===== src/rtl/subtrator_completo_pkg.sv =====
// Shared constants for the ripple-borrow full subtractor.
package subtrator_completo_pkg;

  localparam int WIDTH_DEFAULT = 1;
  localparam int MAX_WIDTH     = 64;

endpackage


===== src/rtl/subtrator_bit.sv =====
// One-bit full subtractor cell: difference and borrow-out from a, b and borrow-in.
module subtrator_bit (
  input  logic a,
  input  logic b,
  input  logic bin,
  output logic d,
  output logic bout
);

  logic diff_s;

  assign diff_s = a ^ b;
  assign d      = diff_s ^ bin;
  // A borrow leaves this bit when b outweighs a, or when they tie and one arrives.
  assign bout   = (~a & b) | (~diff_s & bin);

endmodule


===== src/rtl/subtrator_completo.sv =====
// WIDTH-bit ripple-borrow subtractor with live combinational outputs and a
// strobed, synchronously reset output register.
module subtrator_completo
  import subtrator_completo_pkg::*;
#(
  parameter int WIDTH = WIDTH_DEFAULT
) (
  input  logic             clk,
  input  logic             rst,
  input  logic [WIDTH-1:0] a,
  input  logic [WIDTH-1:0] b,
  input  logic             cin,
  input  logic             en,
  output logic [WIDTH-1:0] s,
  output logic             cout,
  output logic [WIDTH-1:0] s_q,
  output logic             cout_q,
  output logic             valid_q
);

  logic [WIDTH:0]   borrow_s;
  logic [WIDTH-1:0] diff_s;
  logic [WIDTH-1:0] s_r;
  logic             cout_r;
  logic             valid_r;

  assign borrow_s[0] = cin;

  generate
    for (genvar i = 0; i < WIDTH; i++) begin : g_bit
      subtrator_bit u_bit (
        .a    (a[i]),
        .b    (b[i]),
        .bin  (borrow_s[i]),
        .d    (diff_s[i]),
        .bout (borrow_s[i+1])
      );
    end
  endgenerate

  assign s    = diff_s;
  assign cout = borrow_s[WIDTH];

  // Output register: reset clears, strobe captures, otherwise the result is held.
  always_ff @(posedge clk) begin
    if (rst) begin
      s_r     <= '0;
      cout_r  <= 1'b0;
      valid_r <= 1'b0;
    end else if (en) begin
      s_r     <= diff_s;
      cout_r  <= borrow_s[WIDTH];
      valid_r <= 1'b1;
    end else begin
      s_r     <= s_r;
      cout_r  <= cout_r;
      valid_r <= valid_r;
    end
  end

  assign s_q     = s_r;
  assign cout_q  = cout_r;
  assign valid_q = valid_r;

endmodule


===== config.mk =====
export PLATFORM = asap7
export DESIGN_NAME = subtrator_completo
export DESIGN_NICKNAME = d
export VERILOG_FILES = /design/src/rtl/subtrator_completo_pkg.sv /design/src/rtl/subtrator_bit.sv /design/src/rtl/subtrator_completo.sv
export SDC_FILE = /design/constraint.sdc
export NUM_CORES = 1
export LEC_CHECK = 0
export ABC_AREA = 1
export ABC_CLOCK_PERIOD_IN_PS = 135
export BUFFER_PORTS_ARGS = -buffer_cell BUFx2_ASAP7_75t_R
export CORE_AREA = 2 2 6.1 6.3
export CORNER = BC
export DETAILED_ROUTE_END_ITERATION = 7
export DIE_AREA = 0 0 8.1 8.3
export GPL_ROUTABILITY_DRIVEN = 0
export GPL_TIMING_DRIVEN = 0
export RECOVER_POWER = 50
export SLEW_MARGIN = 10
export SYNTH_ARGS = -nofsm -noshare
export SYNTH_HDL_FRONTEND = slang
export SYNTH_SLANG_ARGS = --single-unit
export TNS_END_PERCENT = 5

===== constraint.sdc =====
# times in ps, capacitances in fF
create_clock -name clk -period 135 [get_ports clk]
set_input_delay 20.25 -clock clk [delete_from_list [all_inputs] [get_ports clk]]
set_output_delay 20.25 -clock clk [all_outputs]
set_load 2 [all_outputs]

# Yosys cells after proc, flatten, opt, wreduce, memory -nomap -nowiden
# Cells that the tools add are included.
# Widths: inputs -> output; s select.
# classes
n_bitwise,7
# ops
operator,count
$and 1x1->1,2
$not 1->1,2
$xor 1x1->1,2
$or 1x1->1,1
# totals
reg_bits,3

# Longest topological paths before layout
# Gate-level depths: netlist of the first run.
# depth
depth_word,4
ltp_mapped,4
ltp_nobuf,4

# Cells and area by module
# A second synthesis of the first run with hierarchy kept.
# unflattened
hier_cells,18
hier_area_um2,2.333
# modules_own_cells
mod,cells_per_inst,seq_area_each_um2,n_inst,area_each_um2
subtrator_completo,15,0.875,1,1.983
subtrator_bit,3,0.000,1,0.350

# Least setup slack after synthesis of the first run
# No wires, ideal clock.
# synth_timing
path_type,in2reg
startpoint,input port a
endpoint,"register s_r, in the netlist s_q"
required_ps,119.7
n_path_buf,0
t_arrival_ps,123.1
path_stages,4
path_slack_ps,-3.3
path_cell_list,INVx1 -> FAx1 -> NOR2x2 -> NOR2x2
# synth_between
elab_chain_cells,2
# synth_lines
item,line,text
start: declaration,subtrator_completo.sv:10,"input logic [WIDTH-1:0] a,"
$xor 1x1->1,subtrator_bit.sv:12,assign diff_s = a ^ b;
$xor 1x1->1,subtrator_bit.sv:13,assign d = diff_s ^ bin;
net s,subtrator_completo.sv:14,"output logic [WIDTH-1:0] s,"
end signal: assignment,subtrator_completo.sv:51,s_r <= diff_s;
end signal: assignment,subtrator_completo.sv:55,s_r <= s_r;
end: declaration,subtrator_completo.sv:23,logic [WIDTH-1:0] s_r;
# The timed path passes the listed nets, and every way through them passes these cells.
# A chain may end at the register's enable or synchronous reset.

# Worst setup path after layout of the first run
# layout_timing
startpoint,input port a
endpoint,output port s
# layout_between
elab_chain_cells,2
# layout_lines
item,line
$xor 1x1->1,subtrator_bit.sv:12
$xor 1x1->1,subtrator_bit.sv:13
end: declaration,subtrator_completo.sv:14
# Every way passes these cells.

==> qor.txt, run 1 <==
Core Rows - 15
Status - completed
Core area - 16.2 um^2
Initial core utilization - 14.9%
DRT Wirelength - 51 um
Drt drc - 0
Final Core Density - 26.8%
Io pins - 11
Synth Area per Inst - 0.134 um^2
First-pass GRT wire length - 79 um
DP Wirelength - 48.3 um
Mapped cell area - 2.41 um^2
Grt total ovfl - 0
Die Y - 8.30 um
Critical Path Most Common Cell - BUFx2
CTS Sinks - 3
PD cells - 29,200 nW/um^2
Sw Share - 28.1%
M3 wire len - 12 um
CP top delay family - buffers and inverters
Nets - 41
Worst Hold Launch - rst
Maxcap violations - 0
Clk root buf - BUFx2
Routed via count - 178
WP data arrival - 100 ps
TritonCTS clock tree - built
Vias per Instance - 2.83
ANT nets after route - 0
DR iter-0 viols - 0
Post-synth cell types - 9
Seq cells post-synth - 3
Syn nets - 25
Post-Place Cells - 58
Seq pwr share - 30.4%
Antenna diodes - 0
WP data required - 115 ps
Final WS setup - 14.5 ps
CP Buf/Inv Count - 3
Hold buffers post-CTS - 0
Tot Pwr - 126 uW
Final Setup Violations - 0
Vias in the first global route - 188
Share of cells above drive strength 1 - 72.7%
Slew margin rel. - 88.4%
Final worst path period share - 89.3%
Critical Path Sink Type - output pin
Largest net degree at the start of global routing - 6
Final Skew - 0 ps
Die width - 8.10 um
Final Hold Viols - 0
Startpoint types - primary input
Hold crit path type - in -> reg
Fin. max-slew vios - 0
Internal power - 90.8 uW
RSZ-0062 raised after global routing - false
Htree depth - 1
CP max FO - 2
Sequential cell area fraction in the yosys report - 36.4%
DR WL/cell - 0.810 um
CP max-delay cell - FAx1
Area growth from synthesis to layout - 80.0%
Reg2reg start - cout_q
Clock buffer depth - 2
Total Die Area - 67.2 um^2
Tot GR Track Use - 1.13%
Post-route non-filler standard cell count - 63
Max frequency - 8.30 GHz
M4 wire len - 18 um
Place WS - -6.71 ps
Launch point of the worst path - a
Crit Path Class - in -> out
First-pass detailed-route iteration total - 1
Setup TNS Final - 0 ps
# port buffers - 10
Gate power share - 25.2%
Sw power - 35.5 uW
Cell leakage power - 0.00211 uW
Clk Latency, worst-skew pair - 25 ps
Synth warn - 1
Worst-path cell chain - BUFx2 > INVx1 > FAx1 > BUFx2
Synth Instances - 18
M2 wire length - 19 um
Fin crit period - 121 ps
Clock share of power - 44.4%
Most common cell after layout, fill and taps aside - BUFx2
Worst-Margin Slew - 37.0 ps
Most frequent cells in the layout - BUFx2 (14), INVx2 (3), DFFHQNx1 (3)
CP max stage delay - 39 ps
Total CTS buffers - 3
Clk slew on worst S/H paths - 7 ps
Peak VDD IR - 3.09 mV
==> path summary, 6_finish.rpt <==
kind	end	slack, ps	cells past startpoint
min	s_q	13	4
max reg2reg	cout_q	61	3
min reg2reg	valid_q	47	2
max	s	14	4
==> power groups by stage <==
stage          clock, uW  combinational, uW  sequential [uW]
2_1_floorplan          0               19.3             38.9
4_1_cts             57.2               34.0             38.4
5_1_grt             59.1               33.5             38.4
6_report            56.1               31.8             38.4
3_3_place_gp           0               31.3             38.9
3_5_place_dp           0               31.4             39.0
==> stage by stage <==
stage / hold WS, ps / instance area (um^2)
2_1_floorplan: 23.8 / 2.42
3_3_place_gp: 39.8 / 4.02
3_5_place_dp: 39.5 / 4.02
4_1_cts: 12.3 / 4.40
5_1_grt: 12.6 / 4.33
6_report: 12.5 / 4.33
==> layout make-up <==
| type | count | area, um^2 |
|---|---|---|
| fillers | 83 | 11.9 |
| flip-flops and latches | 3 | 0.875 |
| well taps | 30 | 0.875 |
| repair buffers | 11 | 0.816 |
| inverters | 7 | 0.408 |
| multi-input cells | 8 | 1.06 |
| clock buffers | 4 | 0.292 |
==> cells by family (layout without fill, tap and decap cells) <==
group	Yosys count	count (layout)	share of synthesized area, %
buffers and inverters	7	22	17.0
and+or+nand+nor	4	4	24.2
AOI/OAI and AO/OA	3	3	13.9
DFF	3	3	36.4
adders and majority gates	1	1	8.48
==> routing by layer <==
layer	vias up	part of all wire, %	global-route usage (%)
M1	77	-	-
M2	78	37	1.60
M3	18	24	1.02
M4	5	35	2.58
M5	0	3.9	0.747
M6	0	0	0
M7	-	0	0
==> registers in the layout, summed over array words and instances (netlist names) <==
register and flops:
valid_q 1, s_q 1, cout_q 1
==> worst register-to-register path: stages (launching register included) <==
cell      delay, ps
DFFHQNx1         38
INVx3             8
OAI21x1          10
NOR2x2            7
==> cells in the mapped netlist, drive strengths merged <==
cell type	number	area share, %
OA21	1	4.2
INV	7	17
DFFHQN	3	36
AND2	1	6.1
FA	1	8.5
OAI21	2	9.7
NOR2	3	18
==> timing repair <==
action,in CTS,in global routing
resized for setup,0,0
endpoints found under the setup margin,1,0
setup buffers,1,0
Note: power is estimated with default switching activity, not from simulation.
==> inputs of run 2 (changes only) <==
--- a/config.mk
+++ b/config.mk
@@ -14,6 +14,7 @@
 export DIE_AREA = 0 0 8.1 8.3
 export GPL_ROUTABILITY_DRIVEN = 0
 export GPL_TIMING_DRIVEN = 0
+export MAX_ROUTING_LAYER = M5
 export RECOVER_POWER = 50
 export SLEW_MARGIN = 10
 export SYNTH_ARGS = -nofsm -noshare
==> qor.txt, run 2 (synthesis results as in run 1) <==
# port buffers - 10
Internal power - 90.8 uW
Die width - 8.10 um
Fin. max-slew vios - 0
CP top delay family - buffers and inverters
Area growth from synthesis to layout - 80.0%
Multi-input logic area - 1.06 um^2
CP Buf/Inv Count - 3
Cell leakage power - 0.00211 uW
Hold crit path type - in -> reg
Sw Share - 28.2%
CP max stage delay - 39 ps
Total Die Area - 67.2 um^2
Htree depth - 1
Final Skew - 0 ps
M3 wire len - 12 um
Final worst path period share - 89.3%
Tot Pwr - 126 uW
Worst-path cell chain - BUFx2 > INVx1 > FAx1 > BUFx2
Most frequent cells in the layout - BUFx2 (14), INVx2 (3), DFFHQNx1 (3)
Largest net degree at the start of global routing - 6
Die Y - 8.30 um
WP data arrival - 100 ps
Peak VDD IR - 3.09 mV
Tot GR Track Use - 1.47%
Fin crit period - 121 ps
PD cells - 29,200 nW/um^2
Seq pwr share - 30.3%
Gate power share - 25.2%
FF+latch area - 0.875 um^2
Clk slew on worst S/H paths - 7 ps
Startpoint types - primary input
RSZ-0062 raised after global routing - false
Sw power - 35.6 uW
M2 wire length - 19 um
Final Hold Viols - 0
Clock buffer depth - 2
Total CTS buffers - 3
Critical Path Sink Type - output pin
Io pins - 11
DRT Wirelength - 51 um
Vias in the first global route - 196
Critical Path Most Common Cell - BUFx2
Initial core utilization - 14.9%
Final Setup Violations - 0
DR iter-0 viols - 0
Worst-Margin Slew - 37.0 ps
Clk Latency, worst-skew pair - 25 ps
CP max-delay cell - FAx1
M4 wire len - 18 um
TritonCTS clock tree - built
Maxcap violations - 0
Fin area - 4.33 um^2
WP data required - 115 ps
Placed Area - 4.02 um^2
Routed via count - 180
Slew margin rel. - 88.4%
Clock share of power - 44.5%
Most common cell after layout, fill and taps aside - BUFx2
First-pass detailed-route iteration total - 1
CTS Sinks - 3
Max frequency - 8.30 GHz
Antenna diodes - 0
First-pass GRT wire length - 76 um
ANT nets after route - 0
Setup TNS Final - 0 ps
Core Rows - 15
DR WL/cell - 0.810 um
Filler cells - 83
Crit Path Class - in -> out
Clk root buf - BUFx2
Status - completed
Core area - 16.2 um^2
Grt total ovfl - 0
Drt drc - 0
Nets - 41
Vias per Instance - 2.86
# resized after CTS - 0
CP max FO - 2
DP Wirelength - 48.3 um
Share of cells above drive strength 1 - 72.7%
## run 2: layout make-up
class / instances / share of cell area [%]
multi-input cells: 8 / 24.6
flip-flops and latches: 3 / 20.2
well taps: 30 / 20.2
repair buffers: 11 / 18.9
inverters: 7 / 9.43
clock buffers: 4 / 6.73
## run 2: metal layers
layer | vias up | global-route usage [%] | part of all wire (%)
M3 | 18 | 1.02 | 24
M5 | 0 | 0.747 | 3.9
M2 | 80 | 1.60 | 37
M1 | 77 | - | -
M4 | 5 | 2.58 | 35
M7 | - | - | 0
M6 | 0 | - | 0
## run 2: path summary, 6_finish.rpt
kind | depth (start not counted) | slack [ps] | start | to
worst max-delay path | 4 | 14 | a | s
worst min-delay path | 4 | 12 | rst | s_q
worst min register to register | 2 | 47 | valid_q | valid_q
worst max register to register | 3 | 61 | cout_q | cout_q
## run 2: power by group through the flow
stage,sequential (uW),clock [uW],combinational (uW)
finish,38.4,56.2,31.8
global route,38.4,59.1,33.5
CTS,38.4,57.2,34.0
detailed placement,39.0,0,31.4
global placement,38.9,0,31.3
floorplan,38.9,0,19.3
## run 2: per-stage QoR
stage	setup WS [ps]	util (%)	hold slack (ps)	instances
after floorplan	2.88	-	23.8	18
after global placement	-8.13	24.9	39.8	58
after detailed placement	-6.72	24.9	39.6	58
after CTS	17.0	27.2	12.3	63
after global routing	10.8	26.8	12.6	63
final	14.5	26.8	12.5	63
## run 2: what timing repair did
item                       CTS  global route
setup buffers                1             0
setup endpoints to repair    1             0
hold buffers                 0             0
## run 2: worst register-to-register path, stage delays in order, from the launching register on
cell and delay, ps:
DFFHQNx1 38, INVx3 8, OAI21x1 10, NOR2x2 7
